The PDK used here is IHP SG13G2 with a modified .lib file: the timing, capacitance and power values were changed, while the .lef, .gds and wire RC files are unchanged. All results below are for the modified .lib, and differ from what the original PDK gives.

<file path="src/rtl/video_dram_timing_sequencer.sv">
// Video DRAM timing sequencer: arbitrates video fetch, CPU access and refresh,
// and sequences RAS/CAS/WE/MUX strobes. All outputs are registered.
// Grant at edge T gives RAS in T+1. The CPU is held off through WAIT_AL until
// its access has completed. A granted cycle always runs to completion.
module video_dram_timing_sequencer #(
  parameter int CAS_CYCLES       = 2,
  parameter int PRE_CYCLES       = 2,
  parameter int RFSH_RAS_CYCLES  = 4,
  parameter int REFRESH_INTERVAL = 64,
  parameter int ROW_BITS         = 7
) (
  input  logic                CLK,
  input  logic                RESET,
  input  logic                VREQ,
  input  logic                CPU_REQ,
  input  logic                CPU_WR,
  output logic                RAS,
  output logic                CAS,
  output logic                WE,
  output logic                MUX,
  output logic                REFRESH,
  output logic [ROW_BITS-1:0] RFSH_ADDR,
  output logic                DLATCH,
  output logic                VACK,
  output logic                WAIT_AL,
  output logic [1:0]          OWNER
);

  localparam int MAX_AB = (CAS_CYCLES > PRE_CYCLES) ? CAS_CYCLES : PRE_CYCLES;
  localparam int MAXC   = (MAX_AB > RFSH_RAS_CYCLES) ? MAX_AB : RFSH_RAS_CYCLES;
  localparam int CW     = $clog2(MAXC + 1);
  localparam int TW     = $clog2(REFRESH_INTERVAL);

  localparam logic [1:0] OWN_NONE = 2'b00;
  localparam logic [1:0] OWN_VID  = 2'b01;
  localparam logic [1:0] OWN_CPU  = 2'b10;
  localparam logic [1:0] OWN_REF  = 2'b11;

  typedef enum logic [2:0] {IDLE, ROW, COL, CASP, PRE, RFSH} state_t;

  state_t          state;
  logic [CW-1:0]   cnt;        // cycles remaining in the current multi-cycle state
  logic [TW-1:0]   timer;
  logic [1:0]      pend;       // outstanding refreshes, saturates at 2
  logic            cpu_done;   // current CPU request already served
  logic            is_wr;      // CPU_WR captured at grant

  logic            arb_point;
  logic            expire;
  logic            cpu_end;
  logic            cpu_done_nxt;
  logic            grant_ref;
  logic [1:0]      arb;

  // Arbitration decision and handshake next-state, evaluated every cycle.
  always_comb begin
    arb_point = (state == IDLE) || (state == PRE && cnt == '0);
    expire    = (timer == '0);
    cpu_end   = (state == CASP) && (cnt == '0) && (OWNER == OWN_CPU);
    if (pend == 2'd2)                  arb = OWN_REF;
    else if (VREQ)                     arb = OWN_VID;
    else if (pend == 2'd1)             arb = OWN_REF;
    else if (CPU_REQ && !cpu_done)     arb = OWN_CPU;
    else                               arb = OWN_NONE;
    grant_ref    = arb_point && (arb == OWN_REF);
    // Dropping CPU_REQ re-arms the CPU; completion latches until then.
    cpu_done_nxt = CPU_REQ && (cpu_done || cpu_end);
  end

  // Sequencer FSM, refresh timer and all registered outputs.
  always_ff @(posedge CLK) begin
    if (RESET) begin
      state     <= IDLE;
      cnt       <= '0;
      timer     <= TW'(REFRESH_INTERVAL - 1);
      pend      <= 2'd0;
      cpu_done  <= 1'b0;
      is_wr     <= 1'b0;
      RAS       <= 1'b0;
      CAS       <= 1'b0;
      WE        <= 1'b0;
      MUX       <= 1'b0;
      REFRESH   <= 1'b0;
      DLATCH    <= 1'b0;
      VACK      <= 1'b0;
      WAIT_AL   <= 1'b1;
      RFSH_ADDR <= '0;
      OWNER     <= OWN_NONE;
    end else begin
      timer <= expire ? TW'(REFRESH_INTERVAL - 1) : timer - 1'b1;
      // Expiry and refresh grant together cancel out.
      if (expire && !grant_ref && pend != 2'd2) pend <= pend + 2'd1;
      else if (!expire && grant_ref)            pend <= pend - 2'd1;

      cpu_done <= cpu_done_nxt;
      WAIT_AL  <= !(CPU_REQ && !cpu_done_nxt);
      DLATCH   <= 1'b0;
      VACK     <= 1'b0;

      if (arb_point) begin
        if (state == PRE && OWNER == OWN_REF) RFSH_ADDR <= RFSH_ADDR + 1'b1;
        OWNER   <= arb;
        REFRESH <= (arb == OWN_REF);
        CAS     <= 1'b0;
        WE      <= 1'b0;
        MUX     <= 1'b0;
        is_wr   <= (arb == OWN_CPU) && CPU_WR;
        case (arb)
          OWN_REF: begin
            state <= RFSH;
            cnt   <= CW'(RFSH_RAS_CYCLES - 1);
            RAS   <= 1'b1;
          end
          OWN_VID, OWN_CPU: begin
            state <= ROW;
            RAS   <= 1'b1;
          end
          default: begin
            state <= IDLE;
            RAS   <= 1'b0;
          end
        endcase
      end else begin
        case (state)
          ROW: begin
            state <= COL;
            MUX   <= 1'b1;
            WE    <= is_wr;
          end
          COL: begin
            state <= CASP;
            cnt   <= CW'(CAS_CYCLES - 1);
            CAS   <= 1'b1;
            if (CAS_CYCLES == 1) begin
              DLATCH <= !is_wr;
              VACK   <= (OWNER == OWN_VID);
            end
          end
          CASP: begin
            if (cnt == '0) begin
              state <= PRE;
              cnt   <= CW'(PRE_CYCLES - 1);
              RAS   <= 1'b0;
              CAS   <= 1'b0;
              WE    <= 1'b0;
              MUX   <= 1'b0;
            end else begin
              cnt <= cnt - 1'b1;
              if (cnt == CW'(1)) begin
                DLATCH <= !is_wr;
                VACK   <= (OWNER == OWN_VID);
              end
            end
          end
          RFSH: begin
            if (cnt == '0) begin
              state <= PRE;
              cnt   <= CW'(PRE_CYCLES - 1);
              RAS   <= 1'b0;
            end else begin
              cnt <= cnt - 1'b1;
            end
          end
          PRE:     cnt   <= cnt - 1'b1;
          default: state <= IDLE;
        endcase
      end
    end
  end

endmodule

</file>
<file path="config.mk">
export PLATFORM = ihp-sg13g2
export DESIGN_NAME = video_dram_timing_sequencer
export DESIGN_NICKNAME = d
export VERILOG_FILES = /design/src/rtl/video_dram_timing_sequencer.sv
export SDC_FILE = /design/constraint.sdc
export NUM_CORES = 1
export LEC_CHECK = 0
export BUFFER_PORTS_ARGS = -buffer_cell sg13g2_buf_2
export CAP_MARGIN = 20
export CORE_MARGIN = 24
export CORE_UTILIZATION = 25
export CTS_BUF_LIST = sg13g2_buf_16
export DETAILED_ROUTE_END_ITERATION = 8
export GPL_ROUTABILITY_DRIVEN = 0
export LIB_FILES = /design/modified/sg13g2_stdcell_typ_1p20V_25C.lib
export PLACE_DENSITY_LB_ADDON = 0.3
export SLEW_MARGIN = 25
export SYNTH_ARGS = -nofsm -noshare
export SYNTH_HDL_FRONTEND = slang
export SYNTH_SLANG_ARGS = --single-unit
export TNS_END_PERCENT = 5
</file>
<file path="constraint.sdc">
create_clock -name CLK -period 1.75 [get_ports CLK]
set_clock_uncertainty 0.15 [all_clocks]
set_input_delay 0.0875 -clock CLK [delete_from_list [all_inputs] [get_ports CLK]]
set_output_delay 0.0875 -clock CLK [all_outputs]
set_load 0.1 [all_outputs]
</file>
<file path="ihp-sg13g2_excerpts/config.mk">
# From ihp-sg13g2/config.mk (excerpt)
# A value set with ?= is a default, which the design's own settings replace.
export DONT_USE_CELLS += \
sg13g2_lgcp_1 \
sg13g2_sighold \
sg13g2_slgcp_1 \
sg13g2_dfrbp_2
export MIN_ROUTING_LAYER    ?= Metal2
export MAX_ROUTING_LAYER    ?= Metal5
</file>
<file path="ihp-sg13g2_excerpts/tech.lef">
# From ihp-sg13g2/lef/sg13g2_tech.lef (excerpt)
LAYER Metal1
  TYPE ROUTING ;
  DIRECTION HORIZONTAL ;
  PITCH 0.42 ;
  WIDTH 0.16 ;
END Metal1
LAYER Metal2
  TYPE ROUTING ;
  DIRECTION VERTICAL ;
  PITCH 0.48 ;
  WIDTH 0.20 ;
END Metal2
LAYER Metal3
  TYPE ROUTING ;
  DIRECTION HORIZONTAL ;
  PITCH 0.42 ;
  WIDTH 0.20 ;
END Metal3
LAYER Metal4
  TYPE ROUTING ;
  DIRECTION VERTICAL ;
  PITCH 0.48 ;
  WIDTH 0.20 ;
END Metal4
LAYER Metal5
  TYPE ROUTING ;
  DIRECTION HORIZONTAL ;
  PITCH 0.42 ;
  WIDTH 0.20 ;
END Metal5
# From ihp-sg13g2/lef/sg13g2_stdcell.lef (excerpt)
SITE CoreSite
  CLASS CORE ;
  SIZE 0.48 BY 3.78 ;
END CoreSite
</file>
<file path="ihp-sg13g2_excerpts/setRC.tcl">
# From ihp-sg13g2/setRC.tcl (excerpt)
# Resistance in kohm and capacitance in pF, per um of wire. Final timing uses extracted values instead.
set_layer_rc -layer Metal2 -resistance 2.53519E-03 -capacitance 1.69121E-04
set_layer_rc -layer Metal3 -resistance 1.54329E-03 -capacitance 1.82832E-04
set_layer_rc -layer Metal4 -resistance 6.31424E-04 -capacitance 1.66454E-04
set_layer_rc -layer Metal5 -resistance 6.84051E-04 -capacitance 8.57431E-05
set_wire_rc -signal -resistance 2.07259E-03 -capacitance 1.73072E-04
set_wire_rc -clock -resistance 2.48603E-03 -capacitance 1.44812E-04
</file>
<file path="ihp-sg13g2_excerpts/modified/cells.lib">
/* Modified .lib (not the original IHP SG13G2 values) */
/* An excerpt, not the whole library; the values are the modified ones that the flow read. It holds,
   for a selection of cell families, the type with the most total area after synthesis (run 1). It
   also covers part of the worst setup path after synthesis (run 1). Some of that path's arcs have
   their delay table, with only the index points near the path's slews and loads. Of an arc's
   conditions, only those that set its delay on the path are kept. Further tables are examples, with
   their first few index points only. Everything else is left out. */
/* /design/modified/sg13g2_stdcell_typ_1p20V_25C.lib (modified) */
library (sg13g2_stdcell_typ_1p20V_25C) {
  delay_model : table_lookup;
  capacitive_load_unit (1,pf);
  leakage_power_unit : "1pW";
  time_unit : "1ns";
  voltage_unit : "1V";
  nom_voltage : 1.2;
  power_lut_template (POWER_7x7ds1) {
    variable_1 : input_transition_time;
    variable_2 : total_output_net_capacitance;
  }
  lu_table_template (TIMING_DELAY_7x7ds1) {
    variable_1 : input_net_transition;
    variable_2 : total_output_net_capacitance;
  }
  power_lut_template (passive_POWER_7x1ds1) {
    variable_1 : input_transition_time;
  }
  cell (sg13g2_a21oi_1) {
    area : 9.072;
    cell_leakage_power : 186.598;
    pin (Y) {
      direction : "output";
      function : "!((A1*A2)+B1)";
      timing () {
        related_pin : "A1";
        timing_sense : negative_unate;
        timing_type : combinational;
        cell_rise (TIMING_DELAY_7x7ds1) {
          index_1 ("0.0186, 0.0966");
          index_2 ("0.001, 0.0234, 0.039");
          values ( \
            "0.0548849, 0.209083, 0.314421", \
            "0.0849979, 0.24706, 0.352894" \
          );
        }
      }
    }
    pin (A1) {
      direction : "input";
      capacitance : 0.00268239;
    }
    pin (A2) {
      direction : "input";
      capacitance : 0.00271405;
    }
    pin (B1) {
      direction : "input";
      capacitance : 0.00256168;
    }
  }
  cell (sg13g2_and2_1) {
    area : 9.072;
    pin (X) {
      direction : "output";
      function : "(A*B)";
      timing () {
        related_pin : "A";
        timing_sense : positive_unate;
        timing_type : combinational;
        cell_rise (TIMING_DELAY_7x7ds1) {
          index_1 ("0.3294, 0.6408");
          index_2 ("0.001, 0.0234");
          values ( \
            "0.15395, 0.229656", \
            "0.194953, 0.278139" \
          );
        }
      }
    }
    pin (A) {
      direction : "input";
      capacitance : 0.00244086;
    }
    pin (B) {
      direction : "input";
      capacitance : 0.00243468;
    }
  }
  cell (sg13g2_and3_1) {
    area : 12.7008;
    cell_leakage_power : 174.528;
    pin (X) {
      direction : "output";
      function : "(A*B*C)";
    }
    pin (A) {
      direction : "input";
      capacitance : 0.00243429;
    }
    pin (B) {
      direction : "input";
      capacitance : 0.00241383;
    }
    pin (C) {
      direction : "input";
      capacitance : 0.00242158;
    }
  }
  cell (sg13g2_buf_1) {
    area : 7.2576;
    cell_leakage_power : 196.364;
    pin (X) {
      direction : "output";
      function : "A";
    }
    pin (A) {
      direction : "input";
      capacitance : 0.00162964;
    }
  }
  cell (sg13g2_buf_4) {
    area : 14.5152;
    pin (X) {
      direction : "output";
      function : "A";
      timing () {
        related_pin : "A";
        timing_sense : positive_unate;
        timing_type : combinational;
        cell_fall (TIMING_DELAY_7x7ds1) {
          index_1 ("0.0966, 0.174, 0.3294, 0.6408");
          index_2 ("0.001, 0.0936");
          values ( \
            "0.114822, 0.189813", \
            "0.143204, 0.220594", \
            "0.183591, 0.266552", \
            "0.236956, 0.330651" \
          );
        }
      }
    }
    pin (A) {
      direction : "input";
      capacitance : 0.00266555;
    }
  }
  cell (sg13g2_dfrbpq_1) {
    area : 48.9888;
    cell_leakage_power : 1102.71;
    pin (Q) {
      direction : "output";
      function : "IQ";
      timing () {
        related_pin : "CLK";
        timing_sense : non_unate;
        timing_type : rising_edge;
        cell_rise (TIMING_DELAY_7x7ds1) {
          index_1 ("0.0186, 0.0966");
          index_2 ("0.108, 0.18");
          values ( \
            "0.561229, 0.806217", \
            "0.607948, 0.853092" \
          );
        }
      }
    }
    pin (CLK) {
      direction : "input";
      capacitance : 0.00199417;
      internal_power () {
        rise_power (passive_POWER_7x1ds1) {
          index_1 ("0.0186, 0.0966");
          values ( \
            "0.00806416, 0.00778216" \
          );
        }
      }
    }
    pin (D) {
      direction : "input";
      capacitance : 0.00102213;
    }
    pin (RESET_B) {
      direction : "input";
      capacitance : 0.0036624;
    }
    ff (IQ,IQN) {
      clear : "RESET_B'";
      clocked_on : "CLK";
      next_state : "D";
    }
  }
  cell (sg13g2_inv_1) {
    area : 5.4432;
    cell_leakage_power : 94.5048;
    pin (Y) {
      direction : "output";
      function : "!(A)";
      timing () {
        related_pin : "A";
        timing_sense : negative_unate;
        timing_type : combinational;
        cell_rise (TIMING_DELAY_7x7ds1) {
          index_1 ("0.0186, 0.0966, 0.174");
          index_2 ("0.001, 0.0234");
          values ( \
            "0.03496, 0.144325", \
            "0.0677168, 0.216544", \
            "0.0840808, 0.273751" \
          );
        }
      }
    }
    pin (A) {
      direction : "input";
      capacitance : 0.00306817;
    }
  }
  cell (sg13g2_nand2b_1) {
    area : 9.072;
    cell_leakage_power : 185.21;
    pin (Y) {
      direction : "output";
      function : "!(!A_N*B)";
      internal_power () {
        related_pin : "B";
        rise_power (POWER_7x7ds1) {
          index_1 ("0.0186, 0.0966, 0.174");
          index_2 ("0.001, 0.0234");
          values ( \
            "0.0014667, 0.00157662", \
            "0.00136284, 0.00148193", \
            "0.00145644, 0.00143861" \
          );
        }
      }
    }
    pin (A_N) {
      direction : "input";
      capacitance : 0.00177132;
    }
    pin (B) {
      direction : "input";
      capacitance : 0.00239004;
    }
  }
  cell (sg13g2_nand4_1) {
    area : 10.8864;
    pin (Y) {
      direction : "output";
      function : "!(A*B*C*D)";
      timing () {
        related_pin : "D";
        timing_sense : negative_unate;
        timing_type : combinational;
        cell_fall (TIMING_DELAY_7x7ds1) {
          index_1 ("0.0186, 0.0966");
          index_2 ("0.001, 0.0234");
          values ( \
            "0.141026, 0.443513", \
            "0.18495, 0.492974" \
          );
        }
      }
    }
    pin (A) {
      direction : "input";
      capacitance : 0.00226811;
    }
    pin (B) {
      direction : "input";
      capacitance : 0.00237817;
    }
    pin (C) {
      direction : "input";
      capacitance : 0.00239297;
    }
    pin (D) {
      direction : "input";
      capacitance : 0.00236948;
    }
  }
  cell (sg13g2_nor2_1) {
    area : 7.2576;
    cell_leakage_power : 106.971;
    pin (Y) {
      direction : "output";
      function : "!(A+B)";
      internal_power () {
        related_pin : "B";
        rise_power (POWER_7x7ds1) {
          index_1 ("0.0186, 0.0966, 0.174");
          index_2 ("0.001, 0.0234, 0.039");
          values ( \
            "0.00109499, 0.00129979, 0.00130102", \
            "0.00105409, 0.00117563, 0.00119304", \
            "0.00112963, 0.00116478, 0.00117412" \
          );
        }
      }
    }
    pin (A) {
      direction : "input";
      capacitance : 0.00297987;
    }
    pin (B) {
      direction : "input";
      capacitance : 0.00286068;
    }
  }
  cell (sg13g2_nor4_2) {
    area : 21.7728;
    pin (Y) {
      direction : "output";
      function : "!(A+B+C+D)";
      timing () {
        related_pin : "C";
        timing_sense : negative_unate;
        timing_type : combinational;
        cell_rise (TIMING_DELAY_7x7ds1) {
          index_1 ("0.0186, 0.0966, 0.174");
          index_2 ("0.001, 0.0468");
          values ( \
            "0.138149, 0.553424", \
            "0.173899, 0.59287", \
            "0.197931, 0.629545" \
          );
        }
      }
    }
    pin (A) {
      direction : "input";
      capacitance : 0.0056437;
    }
    pin (B) {
      direction : "input";
      capacitance : 0.00560282;
    }
    pin (C) {
      direction : "input";
      capacitance : 0.00555862;
    }
    pin (D) {
      direction : "input";
      capacitance : 0.00542329;
    }
  }
  cell (sg13g2_o21ai_1) {
    area : 9.072;
    cell_leakage_power : 146.902;
    pin (Y) {
      direction : "output";
      function : "!((A1+A2)*B1)";
      timing () {
        related_pin : "A1";
        timing_sense : negative_unate;
        timing_type : combinational;
        cell_rise (TIMING_DELAY_7x7ds1) {
          index_1 ("0.0186, 0.0966, 0.174");
          index_2 ("0.001, 0.0234, 0.039");
          values ( \
            "0.078873, 0.26388, 0.390561", \
            "0.112511, 0.302118, 0.429133", \
            "0.134383, 0.334843, 0.462323" \
          );
        }
      }
    }
    pin (A1) {
      direction : "input";
      capacitance : 0.00252866;
    }
    pin (A2) {
      direction : "input";
      capacitance : 0.00250545;
    }
    pin (B1) {
      direction : "input";
      capacitance : 0.00240722;
    }
  }
  cell (sg13g2_or2_1) {
    area : 9.072;
    cell_leakage_power : 170.045;
    pin (X) {
      direction : "output";
      function : "(A+B)";
      timing () {
        related_pin : "A";
        timing_sense : positive_unate;
        timing_type : combinational;
        cell_rise (TIMING_DELAY_7x7ds1) {
          index_1 ("0.0186, 0.0966, 0.174");
          index_2 ("0.001, 0.0234, 0.039");
          values ( \
            "0.0834227, 0.181065, 0.245346", \
            "0.138425, 0.236841, 0.301201", \
            "0.173896, 0.273599, 0.337897" \
          );
        }
      }
    }
    pin (A) {
      direction : "input";
      capacitance : 0.00254281;
    }
    pin (B) {
      direction : "input";
      capacitance : 0.00236603;
    }
  }
  cell (sg13g2_tiehi) {
    area : 7.2576;
    cell_leakage_power : 142.843;
    pin (L_HI) {
      direction : "output";
      function : "1";
    }
  }
  cell (sg13g2_xnor2_1) {
    area : 14.5152;
    cell_leakage_power : 498.604;
    pin (Y) {
      direction : "output";
      function : "!(A^B)";
      timing () {
        related_pin : "B";
        timing_sense : positive_unate;
        timing_type : combinational;
        when : "A";
        cell_rise (TIMING_DELAY_7x7ds1) {
          index_1 ("0.174, 0.3294, 0.6408");
          index_2 ("0.001, 0.0234");
          values ( \
            "0.158183, 0.248175", \
            "0.197383, 0.290622", \
            "0.251975, 0.353924" \
          );
        }
      }
    }
    pin (A) {
      direction : "input";
      capacitance : 0.00410391;
    }
    pin (B) {
      direction : "input";
      capacitance : 0.00371447;
    }
  }
}
</file>
# results with the modified .lib
# Word-level counts from Yosys, hierarchy flattened
# Index checks and enable logic that the tools add are counted.
[op_classes]
n_bitwise = 2
reduce_logical = 41
mux = 21
addsub = 5
eq_ne = 19
[ops]
columns = ["op", "count"]
rows = [
  ["2-to-1 mux 3 bit", 5],
  ["logical AND 1 bit", 12],
  ["2-to-1 mux 2 bit", 6],
  ["case mux 3 bit (4 select lines)", 1],
  ["AND reduction 2 bit", 6],
  ["equality test 2 bit, second input constant", 5],
  ["nonzero test 2 bit", 5],
  ["case mux 3 bit (3 select lines)", 1],
  ["OR reduction 2 bit", 4],
  ["adder 7 x 1 -> 7 bit, second input constant", 1],
  ["equality test 2 x 1 -> 1 bit, second input constant", 3],
  ["equality test 3 x 1 -> 1 bit, second input constant", 2],
  ["equality test 3 x 2 -> 1 bit, second input constant", 2],
  ["equality test 3 bit, second input constant", 2],
  ["zero test 1 bit", 6],
  ["zero test 3 bit", 2],
  ["zero test 6 bit", 1],
  ["!= test 2 bit, second input constant", 3],
  ["case mux 1 bit (2 select lines)", 3],
  ["case mux 3 bit (2 select lines)", 1],
  ["subtractor 6 x 1 -> 6 bit, second input constant", 1],
  ["OR reduction 5 bit", 1],
  ["2-to-1 mux 1 bit", 4],
  ["nonzero test 4 bit", 1],
  ["8 further kinds", 10],
]
[totals]
word_cells = 104
regBits = 33

# Logic depth before layout (Yosys ltp)
# Gate-level depths: netlist (run 1).
[depth]
ltp_word = 12
mapped_depth = 7
depth_no_buf = 5

# Least setup slack after synthesis (run 1)
# OpenSTA, ideal clock, no wires.
[synth_path]
path_type = "reg2reg"
start = "register OWNER[0]"
end = "register RFSH_ADDR[5]"
arrival_ns = 1.526
path_stages_with_launch = 7
n_path_buf = 1
period_less_slack_ns = 1.837
path_slack_ns = -0.087
path_cell_list = "dfrbpq_1 -> and2_1 -> nand4_1 -> buf_4 -> nor4_2 -> xnor2_1 -> nor2_1"
[synth_via]
elab_chain_cells = 3
[synth_lines]
columns = ["item", "line_no", "rtl"]
rows = [
  ["from (decl)", "26", "output logic [1:0] OWNER"],
  ["from (signal assigned)", "102", "OWNER <= arb;"],
  ["equality test 2 bit", "101", "if (state == PRE && OWNER == OWN_REF) RFSH_ADDR <= RFSH_ADDR + 1'b1;"],
  ["logical AND 1 bit", "101", ""],
  ["AND reduction 2 bit (no source line)", "-", ""],
  ["to (signal assigned)", "101", ""],
  ["to (decl)", "22", "output logic [ROW_BITS-1:0] RFSH_ADDR,"],
]
# Every way passes these cells.
# A chain may end at the register's enable or synchronous reset.

# Final worst setup path (run 1)
[layout_path]
start = "register cnt[1]"
end = "register RFSH_ADDR[5]"
[layout_via]
elab_chain_cells = 4
[layout_lines]
columns = ["item", "line_no", "rtl"]
rows = [
  ["from (decl)", "42", "logic [CW-1:0] cnt;"],
  ["from (signal assigned)", "111", "cnt <= CW'(RFSH_RAS_CYCLES - 1);"],
  ["from (signal assigned)", "132", "cnt <= CW'(CAS_CYCLES - 1);"],
  ["from (signal assigned)", "142", "cnt <= CW'(PRE_CYCLES - 1);"],
  ["zero test 3 bit", "57", "arb_point = (state == IDLE) || (state == PRE && cnt == '0);"],
  ["logical AND 1 bit", "57", ""],
  ["logical OR 1 bit", "57", ""],
  ["AND reduction 2 bit (no source line)", "-", ""],
]
# Every way passes these cells.

# Cells and area after synthesis (run 1), for the excerpt's cell types
[synth_cells_by_type]
columns = ["lib_cell", "count", "area_um2"]
rows = [
  ["dfrbpq_1", 33, 1616.6],
  ["nand2b_1", 16, 145.2],
  ["nor2_1", 20, 145.2],
  ["a21oi_1", 15, 136.1],
  ["xnor2_1", 8, 116.1],
  ["o21ai_1", 12, 108.9],
  ["buf_1", 8, 58.1],
  ["or2_1", 5, 45.4],
  ["and3_1", 3, 38.1],
  ["inv_1", 7, 38.1],
  ["nand4_1", 3, 32.7],
  ["nor4_2", 1, 21.8],
  ["buf_4", 1, 14.5],
  ["and2_1", 1, 9.1],
  ["tiehi", 1, 7.3],
  ["other types (19)", 64, 718.4],
  ["all cells", 198, 3251.3],
]

# Cell delays on the worst setup path before layout (run 1)
# OpenSTA, ideal clock, no wires.
[synth_path_start]
path_type = "reg2reg"
launch_clock_arrival_ns = 0.0000
[synth_arcs]
columns = ["lib_cell", "pins", "edges", "in_slew_ns", "fanout", "output_load_pF", "cell_delay_ns"]
rows = [
  ["dfrbpq_1", "CLK to Q", "rise to rise", 0.0000, 5, 0.1104, 0.5584],
  ["and2_1", "A to X", "rise to rise", 0.5560, 1, 0.0025, 0.1891],
  ["nand4_1", "D to Y", "rise to fall", 0.0442, 1, 0.0026, 0.1765],
  ["buf_4", "A to X", "fall to fall", 0.2423, 7, 0.0235, 0.1804],
  ["nor4_2", "C to Y", "fall to rise", 0.0479, 1, 0.0037, 0.1764],
  ["xnor2_1", "B to Y", "rise to rise", 0.1826, 1, 0.0029, 0.1681],
  ["nor2_1", "B to Y", "rise to fall", 0.1485, 1, 0.0010, 0.0769],
]
[synth_path_end]
arrival_ns = 1.5258
required_ns = 1.4391
path_slack_ns = -0.0867

# results with the modified .lib
==> impl_results.md, run 1 <==
* CTS sink cnt at 33
* Routed WL at 5925 um
* Final cycle utilization of the critical path at 94.25%
* Die Ht at around 160 um
* Most common flop cell mapped by yosys: dfrbpq_1
* CORE AREA at 12470 sq um
* Flop-to-flop setup slack at between 100 and 150 ps
* Most common cell after layout, fill and taps aside: tiehi
* Final setup fails at 0
* Hold Vio Cnt, Final at 0
* Post-route cell area at 4180 sq um
* Reg clk slew, reported paths at 20 ps
* Fin crit period at 1649 ps
* Hold Slack at 185.2 ps
* Cells after synthesis at 198
* Mean post-synth cell area at 16.42 sq um
* Die W at 162.0 um
* Remaining DRCs at 0
* I/O pin count at 22
* Initial DRT Pass Iterations at 4
* Max Slew Vio Count at 0
* Crit end category: flip-flop
* Power Density at 494.8 nW/um^2
* DP Area at 3674 sq um
* Vias at around 1500
* Critical Path RT at 1610 ps
* Max-fanout violation count at 0
* IO Port Bufs at 21
* Min-Delay Path Class: primary input to flip-flop
* DP Wirelength at about 4500 um
* CTS Root Cell: buf_16
* Setup ws final at 100.7 ps
* WP data arrival at 1510 ps
* Placed instance count at about 260
* Wirelength per Cell at between 20 and 25 um
* Fin Setup TNS at 0 ps
* Cells along the critical path: nor3_2, nand4_1, buf_2, nor4_2, xnor2_1, nor2_1
* Area Overhead vs Synth at 28.57%
* Initial DRC count at ~120
* Sequential area share after synthesis at 49.72%
* Final #Nets at 280
* Final core utilization at ~34%
* Via density at 5.464
* Worst R2R Start: cnt[1]
* Antenna-violating nets left at 0
* CP Launch Point: cnt[1]
* Max-cap violation count at 0
* Initial antenna violation count at 0
* Crit path max-delay cell type: dfrbpq_1
* Synthesized area at 3251 sq um
* Power, Total at 2.068 mW
* Yosys reg bits at 33
* Largest net degree at the start of global routing at 9
* Reg2reg end: RFSH_ADDR[5]
* Pre-CTS WS at 27.59 ps
* Startpoint types: flip-flop
* Worst-Skew Late Latency at 170 ps
* Initial Utilization at 26.07%
* Vias in the first global route at about 1600
* First-pass GRT wire length at ~9500 um
* Lkg Pwr at 1285 nW
* CTS tree: done
* # H-tree levels at 3
* RSZ-0062 raised after global routing: no
* Worst-Margin Slew at approximately 270 ps
* Total track usage at under 10%
* Synth cell types at 34
* # Taps at 0
* CP Class: flip-flop to flip-flop
* Peak VDD IR at 6.014 mV
* CTS buffer count at 9
* Outcome: complete, no violations
* Critical Path Sink: RFSH_ADDR[5]
* Commonest cells after routing, fill and taps aside: tiehi, dfrbpq_1, buf_2
* Share of layout cells above drive strength 1 at 15.36%
* Die ar. at 26260 sq um
* Fmax at about 0.6 GHz
* CP max FO at 7
* Worst r2r path cells at 6
* Worst slew margin at 89.28%
* Clock buffer depth at 2
* FP Rows at 29
* Synth warnings at 1
* N_diodes at 0
* Final Instance Count excl. Fillers at 280
* Total grt overflow at 0
* Slowest stage delay, CP at ~280 ps
kinds of logic after synthesis:
logic type	share of synthesized area, %
AO/OA/AOI/OAI	10.54
other	0.2232
buffers and inverters	6.529
XOR/XNOR	4.464
flip-flops	49.72
AND/OR/NAND/NOR	28.52
repair_timing:
item | CTS | global route
setup endpoints to repair | 0 | 5
hold endpoints to repair | 3 | 0
hold buffers | 3 | 0
gates resized for setup | 0 | 4
setup buffers | 0 | 0
final cells by class:
cell class	count	area, sq um
sequential	33	1620
clock inverter	7	38.10
timing repair buffer	47	411.9
fill	833	8290
clock buffer	9	408.2
inverter	7	38.10
tie	33	239.5
multi-input combinational	144	1424
flip-flops by register name, summed over array words and instances, names as in the netlist, 2 cells and up:
signal / count
pend: 2
state: 3
RFSH_ADDR: 7
OWNER: 2
timer: 6
cnt: 3
worst min path at each step:
stage | start | slack, ps | depth (start not counted) | endpoint
2_1_floorplan | CPU_WR | 70 | 2 | is_wr
3_3_place_gp | RESET | 140 | 2 | WE
3_5_place_dp | RESET | 140 | 2 | WE
4_1_cts | VREQ | 170 | 5 | is_wr
5_1_grt | VREQ | 230 | 5 | is_wr
6_report | VREQ | 190 | 5 | is_wr
power breakdown:
group | switching, mW | internal [mW]
sequential | 0.0253 | 0.781
combinational | 0.213 | 0.0826
clock | 0.235 | 0.731
synth_stat cells, types with 2 or more instances:
cell type / instances / area, sq um
a21o_1: 4 / 50.80
a21oi_1: 15 / 136.1
a22oi_1: 3 / 32.55
and3_1: 3 / 38.10
buf_1: 8 / 58.06
buf_8: 2 / 47.17
dfrbpq_1: 33 / 1617
inv_1: 7 / 38.10
nand2_1: 14 / 101.6
nand2b_1: 16 / 145.2
nand3b_1: 2 / 25.40
nand4_1: 3 / 32.66
nor2_1: 20 / 145.2
nor2b_1: 8 / 72.58
nor3_1: 10 / 90.72
nor3_2: 2 / 32.66
nor4_1: 7 / 76.20
o21ai_1: 12 / 108.9
or2_1: 5 / 45.36
or3_1: 2 / 25.40
xnor2_1: 8 / 116.1
xor2_1: 2 / 29.03
layer usage:
layer   vias up  wire (um)  share of wire, %  GRT usage, %
Metal2      677       2861                48         7.519
Metal3       28       2925                49         5.856
Metal1      825          -                 -             -
Metal4        0        138               2.3             0
Metal5        -          0                 0             0
worst max-delay path, delay by kind of cell, from the launching register on:
kind	cells	cell delay, ps
simple gates	4	680
flops	1	280
buf+inv	1	190
xor+xnor	1	170
(Power assumes the default switching activity.)
==> run 2: changes to the inputs <==
CORE_ASPECT_RATIO = 1.4   (was default)
# results with the modified .lib
==> run 2 against run 1 <==
Effect of this change:
- non-clock buffer count decreased by 3
- sequential power hardly changed
- final cell count is 1.1% lower
- cell area shrank 0.22%
- largest cell class unchanged
- critical path type unchanged
- register-to-register slack better by 40 ps
==> impl_results.md, run 2 (same netlist as run 1, synthesis figures left out) <==
* Hold Vio Cnt, Final at 0 (unchanged)
* Switching portion of total power at 22.53% (was 22.87%)
* Post-route cell area at 4171 sq um (was 4180 sq um)
* Placed instance count at 258 (was 261)
* Most common cell after layout, fill and taps aside: tiehi (unchanged)
* Vias at 1462 (was 1530)
* Hold_sp: VREQ (unchanged)
* Total track usage at 3.181% (was 3.304%)
* Min-Delay Path Class: primary input to flip-flop (unchanged)
* Max Slew Vio Count at 0 (unchanged)
* Lkg Pwr at 1319 nW (was 1285 nW)
* Worst R2R Start: timer[1] (was cnt[1])
* Initial antenna violation count at 0 (unchanged)
* Sequential share of power at 39.2% (was 39.0%)
* Worst slew margin at 88.20% (was 89.28%)
* Area Overhead vs Synth at 28.29% (was 28.57%)
* CP Class: flip-flop to flip-flop (unchanged)
* Initial DRC count at 96 (was 118)
* Peak VDD IR at 4.732 mV (was 6.014 mV)
* I/O pin count at 22 (unchanged)
* Crit end category: flip-flop (unchanged)
* Remaining DRCs at 0 (unchanged)
* DP Wirelength at 4453 um (was 4524 um)
* N_diodes at 0 (unchanged)
* CTS tree: done (unchanged)
* Fin crit period at 1606 ps (was 1649 ps)
* Wirelength per Cell at 20.86 um (was 21.16 um)
* Final setup fails at 0 (unchanged)
* CP max FO at 5 (was 7)
* Share of layout cells above drive strength 1 at 15.88% (was 15.36%)
* WP data arrival at 1430 ps (was 1510 ps)
* Fmax at 0.6227 GHz (was 0.6063 GHz)
* CTS Root Cell: buf_16 (unchanged)
* DP Area at 3654 sq um (was 3674 sq um)
* Worst-Skew Late Latency at 170 ps (about the same)
* Psw at 0.4637 mW (was 0.4730 mW)
* Pre-CTS WS at 119.8 ps (was 27.59 ps)
* Commonest cells after routing, fill and taps aside: tiehi, dfrbpq_1, buf_2 (unchanged)
* CP Launch Point: timer[1] (was cnt[1])
* Startpoint types: flip-flop (unchanged)
* First-pass GRT wire length at 9396 um (was 9518 um)
* Antenna-violating nets left at 0 (unchanged)
* Worst-Margin Slew at 295.9 ps (was 268.8 ps)
* Power share of the combinational group at 14.3% (about the same)
* Post-CTS Setup Inserts at 0 (unchanged)
* CP top delay family: simple AND/OR/NAND/NOR gates (unchanged)
* IO Port Bufs at 21 (unchanged)
* Critical Path RT at 1570 ps (was 1610 ps)
* Routed WL at 5779 um (was 5925 um)
* CP bufs+invs at 1 (unchanged)
* Cells along the critical path: or4_1, nor3_2, buf_1, a21oi_1, nor4_2 (was nor3_2, nand4_1, buf_2, nor4_2, xnor2_1, nor2_1)
* CTS buffer count at 9 (unchanged)
* Reg clk slew, reported paths at 20 ps (about the same)
* Final cycle utilization of the critical path at 91.77% (was 94.25%)
* P_int at 1.593 mW (was 1.594 mW)
* CORE AREA at 12700 sq um (was 12470 sq um)
* Largest net degree at the start of global routing at 9 (unchanged)
* Power Density at 493.5 nW/um^2 (was 494.8 nW/um^2)
* Final #Nets at 277 (was 280)
* Flip-flop count of the largest register after layout at 7 (unchanged)
* # H-tree levels at 3 (unchanged)
* Initial Utilization at 25.60% (was 26.07%)
* Initial DRT Pass Iterations at 4 (unchanged)
* Max-cap violation count at 0 (unchanged)
* Final Instance Count excl. Fillers at 277 (was 280)
* Fill cell count at 858 (was 833)
* Biggest register: RFSH_ADDR (unchanged)
* CTS sink cnt at 33 (unchanged)
* Max-fanout violation count at 0 (unchanged)
* Power, Total at 2.058 mW (was 2.068 mW)
* Total grt overflow at 0 (unchanged)
* Setup ws final at 144.1 ps (was 100.7 ps)
* Outcome: complete, no violations (unchanged)
* Vias in the first global route at 1521 (was 1574)
* FP Rows at 35 (was 29)
* Via density at 5.278 (was 5.464)
* Die W at 144.4 um (was 162.0 um)
* # Taps at 0 (unchanged)
* Die Ht at 182.9 um (was 162.0 um)
* Clock buffer depth at 2 (unchanged)
* Die ar. at 26410 sq um (was 26260 sq um)
* Biggest regs: RFSH_ADDR (7), timer (6) (unchanged)
* Crit path max-delay cell type: or4_1 (was dfrbpq_1)
* Clk pwr share at 46.5% (was 46.8%)
* Slowest stage delay, CP at 350 ps (was 280 ps)
==> run 2: through the flow <==
step / hold WS, ps / TNS (ps) / utilization [%]
2_1_floorplan: 71.44 / 0 / -
3_3_place_gp: 157.1 / 0 / 28.77
3_5_place_dp: 154.2 / 0 / 28.77
4_1_cts: 185.5 / 0 / 32.67
5_1_grt: 239.1 / -4.530 / 32.84
6_report: 200.7 / 0 / 32.84
==> run 2: worst register-to-register path: cells and delay by family, from the launching register on <==
family,cells,stage delay (ps)
AOI/OAI and AO/OA,1,120
buffers and inverters,1,170
DFF,1,240
and+or+nand+nor,3,730
==> run 2: final cells by class <==
| class | count | area, sq um | share of cell area, % |
|---|---|---|---|
| Clock buffer | 9 | 408.2 | 9.787 |
| Clock inverter | 7 | 38.10 | 0.9134 |
| Inverter | 7 | 38.10 | 0.9134 |
| Multi-Input combinational cell | 144 | 1439 | 34.49 |
| Sequential cell | 33 | 1620 | 38.84 |
| Tie cell | 33 | 239.5 | 5.742 |
| Timing Repair Buffer | 44 | 388.3 | 9.308 |
==> run 2: worst paths after layout <==
check / to / slack (ps) / cells after the start
max reg2reg: pend[1] / 140 / 5
min: is_wr / 200 / 5
max: pend[1] / 140 / 5
min reg2reg: WE / 230 / 2
==> run 2: routing by layer <==
layer	global-route usage, %	part of all wire [%]	vias up	wire (um)
Metal1	-	-	821	-
Metal2	8.506	56	622	3253
Metal3	4.685	42	19	2452
Metal4	0	1.3	0	74
Metal5	0	0	-	0
==> run 2: power groups by stage <==
| stage | registers, mW | logic (mW) | clock network (mW) |
|---|---|---|---|
| 5_1_grt | 0.813 | 0.328 | 1.01 |
| 3_5_place_dp | 0.813 | 0.290 | 0 |
| 6_report | 0.807 | 0.294 | 0.957 |
| 3_3_place_gp | 0.812 | 0.292 | 0 |
| 4_1_cts | 0.807 | 0.295 | 0.977 |
| 2_1_floorplan | 0.882 | 0.159 | 0 |
==> run 2: repair_timing <==
action                                  in CTS  in global routing
endpoints found under the setup margin       0                  5
hold buffers                                 3                  0
hold endpoints to repair                     3                  0
gates resized for setup                      0                  4
==> run 3: changes to the inputs <==
RECOVER_POWER = 100   (was default)
# results with the modified .lib
==> run 3 against run 2 <==
Effect of this change:
- flip-flop and latch count unchanged
- sequential power about the same
- wire length unchanged
- combinational power down 2%
- global-route usage unchanged
- critical endpoint is now cpu_done
- largest cell class unchanged
==> impl_results.md, run 3 (same netlist as run 1, synthesis figures left out) <==
* Setup ws final at 107.8 ps (was 144.1 ps)
* CTS buffer count at 9 (unchanged)
* Slowest stage delay, CP at 300 ps (was 350 ps)
* Remaining DRCs at 0 (unchanged)
* Fill cell count at 863 (was 858)
* Vias at 1471 (was 1462)
* Final setup fails at 0 (unchanged)
* Vias in the first global route at 1521 (unchanged)
* Total grt overflow at 0 (unchanged)
* Commonest cells after routing, fill and taps aside: buf_1, tiehi, dfrbpq_1 (was tiehi, dfrbpq_1, buf_2)
* Pre-CTS WS at 119.8 ps (unchanged)
* Die Ht at 182.9 um (unchanged)
* Reg clk slew, reported paths at 20 ps (about the same)
* Peak VDD IR at 5.146 mV (was 4.732 mV)
* Post-route cell area at 4137 sq um (was 4171 sq um)
* Critical Path RT at 1600 ps (was 1570 ps)
* Fin crit period at 1642 ps (was 1606 ps)
* Post-CTS Setup Inserts at 0 (unchanged)
* Fmax at 0.6089 GHz (was 0.6227 GHz)
* Total track usage at 3.181% (unchanged)
* Routed WL at 5779 um (unchanged)
* Sequential share of power at 39.3% (was 39.2%)
* Power Density at 495.9 nW/um^2 (was 493.5 nW/um^2)
* CORE AREA at 12700 sq um (unchanged)
* Switching portion of total power at 22.60% (was 22.53%)
* Initial DRC count at 96 (unchanged)
* Cells along the critical path: nor3_2, buf_1, nand2_1, nor3_1, nor2_1, nor3_1 (was or4_1, nor3_2, buf_1, a21oi_1, nor4_2)
* CP top delay family: simple AND/OR/NAND/NOR gates (unchanged)
* WP data arrival at 1490 ps (was 1430 ps)
* Min-Delay Path Class: primary input to flip-flop (unchanged)
* Clock buffer depth at 2 (unchanged)
* Final core utilization at 32.57% (was 32.84%)
* Worst slew margin at 79.54% (was 88.20%)
* Antenna-violating nets left at 0 (unchanged)
* CP max FO at 7 (was 5)
* # H-tree levels at 3 (unchanged)
* DP Area at 3654 sq um (unchanged)
* Biggest register: RFSH_ADDR (unchanged)
* Wirelength per Cell at 20.86 um (unchanged)
* Startpoint types: flip-flop (unchanged)
* Worst-Skew Late Latency at 170 ps (about the same)
* Crit end category: flip-flop (unchanged)
* CTS sink cnt at 33 (unchanged)
* Max-cap violation count at 0 (unchanged)
* Final cycle utilization of the critical path at 93.84% (was 91.77%)
* Outcome: complete, no violations (unchanged)
* Lkg Pwr at 1322 nW (was 1319 nW)
* N_diodes at 0 (unchanged)
* Flip-flop count of the largest register after layout at 7 (unchanged)
* # Taps at 0 (unchanged)
* I/O pin count at 22 (unchanged)
* P_int at 1.586 mW (was 1.593 mW)
* Die W at 144.4 um (unchanged)
* Psw at 0.4637 mW (about the same)
* CP Class: flip-flop to flip-flop (unchanged)
* IO Port Bufs at 21 (unchanged)
* Hold Vio Cnt, Final at 0 (unchanged)
* CP bufs+invs at 1 (unchanged)
* Initial Utilization at 25.60% (unchanged)
* Initial DRT Pass Iterations at 4 (unchanged)
* Max Slew Vio Count at 0 (unchanged)
* DP Wirelength at 4453 um (unchanged)
* Final #Nets at 277 (unchanged)
* Share of layout cells above drive strength 1 at 9.025% (was 15.88%)
* CTS Root Cell: buf_16 (unchanged)
* Biggest regs: RFSH_ADDR (7), timer (6) (unchanged)
* Via density at 5.310 (was 5.278)
* Power, Total at 2.051 mW (was 2.058 mW)
* Worst-Margin Slew at 513.0 ps (was 295.9 ps)
* Clk pwr share at 46.7% (was 46.5%)
* Area Overhead vs Synth at 27.23% (was 28.29%)
* First-pass GRT wire length at 9396 um (unchanged)
* CTS tree: done (unchanged)
* Die ar. at 26410 sq um (unchanged)
* Initial antenna violation count at 0 (unchanged)
* Hold Slack at 200.9 ps (was 200.7 ps)
* Power share of the combinational group at 14.0% (was 14.3%)
* Max-fanout violation count at 0 (unchanged)
* FP Rows at 35 (unchanged)
* Most common cell after layout, fill and taps aside: buf_1 (was tiehi)
* Crit path max-delay cell type: nor3_1 (was or4_1)
* Largest net degree at the start of global routing at 9 (unchanged)
* Most Frequent Cell on Critical Path: nor3_1
-- run 3: cell count changes in the layout (fill, tap and decap cells not counted) --
cell / before / now
buf_1: 18 / 37
buf_2: 23 / 4
-- run 3: per-stage QoR --
step                      std cells  TNS (ps)
after floorplan                 230         0
after global placement          258         0
after detailed placement        258         0
after CTS                       277         0
after global routing            277    -4.578
final                           277         0
-- run 3: per-layer routing --
metal,track usage (%),vias to the layer above,wire length [um],share of wire (%)
Metal1,-,821,-,-
Metal2,8.506,630,3233,56
Metal3,4.685,20,2460,43
Metal4,0,0,85,1.5
Metal5,0,-,0,0
-- run 3: worst min-delay path, cell delays in order --
cell,delay (ps)
buf_2,90
inv_1,60
and3_1,100
nand4_1,90
o21ai_1,50
-- run 3: timing repair --
action,4_1_cts,5_1_grt
endpoints found under the hold margin,3,0
hold buffers,3,0
gates resized for setup,0,4
setup endpoints to repair,0,5
-- run 3: path summary, 6_finish.rpt --
| check | startpoint | to | slack, ps | cells past startpoint |
|---|---|---|---|---|
| setup / recovery | cnt[1] | cpu_done | 110 | 6 |
| hold / removal | VREQ | is_wr | 200 | 5 |
| setup reg to reg | cnt[1] | cpu_done | 110 | 6 |
| hold reg to reg | WE | WE | 230 | 2 |
-- run 3: layout make-up --
class	count	area (sq um)	area share (%)
Multi-Input combinational cell	144	1439	34.78
Clock buffer	9	408.2	9.868
Clock inverter	7	38.10	0.9211
Sequential cell	33	1620	39.17
Timing Repair Buffer	44	353.8	8.553
Tie cell	33	239.5	5.789
Inverter	7	38.10	0.9211
-- run 3: power groups by stage --
| stage | logic [mW] | registers [mW] | clock network, mW |
|---|---|---|---|
| final | 0.288 | 0.807 | 0.957 |
| after global routing | 0.321 | 0.813 | 1.01 |
| after CTS | 0.295 | 0.807 | 0.977 |
| after detailed placement | 0.290 | 0.813 | 0 |
| after global placement | 0.292 | 0.812 | 0 |
| after floorplan | 0.159 | 0.882 | 0 |
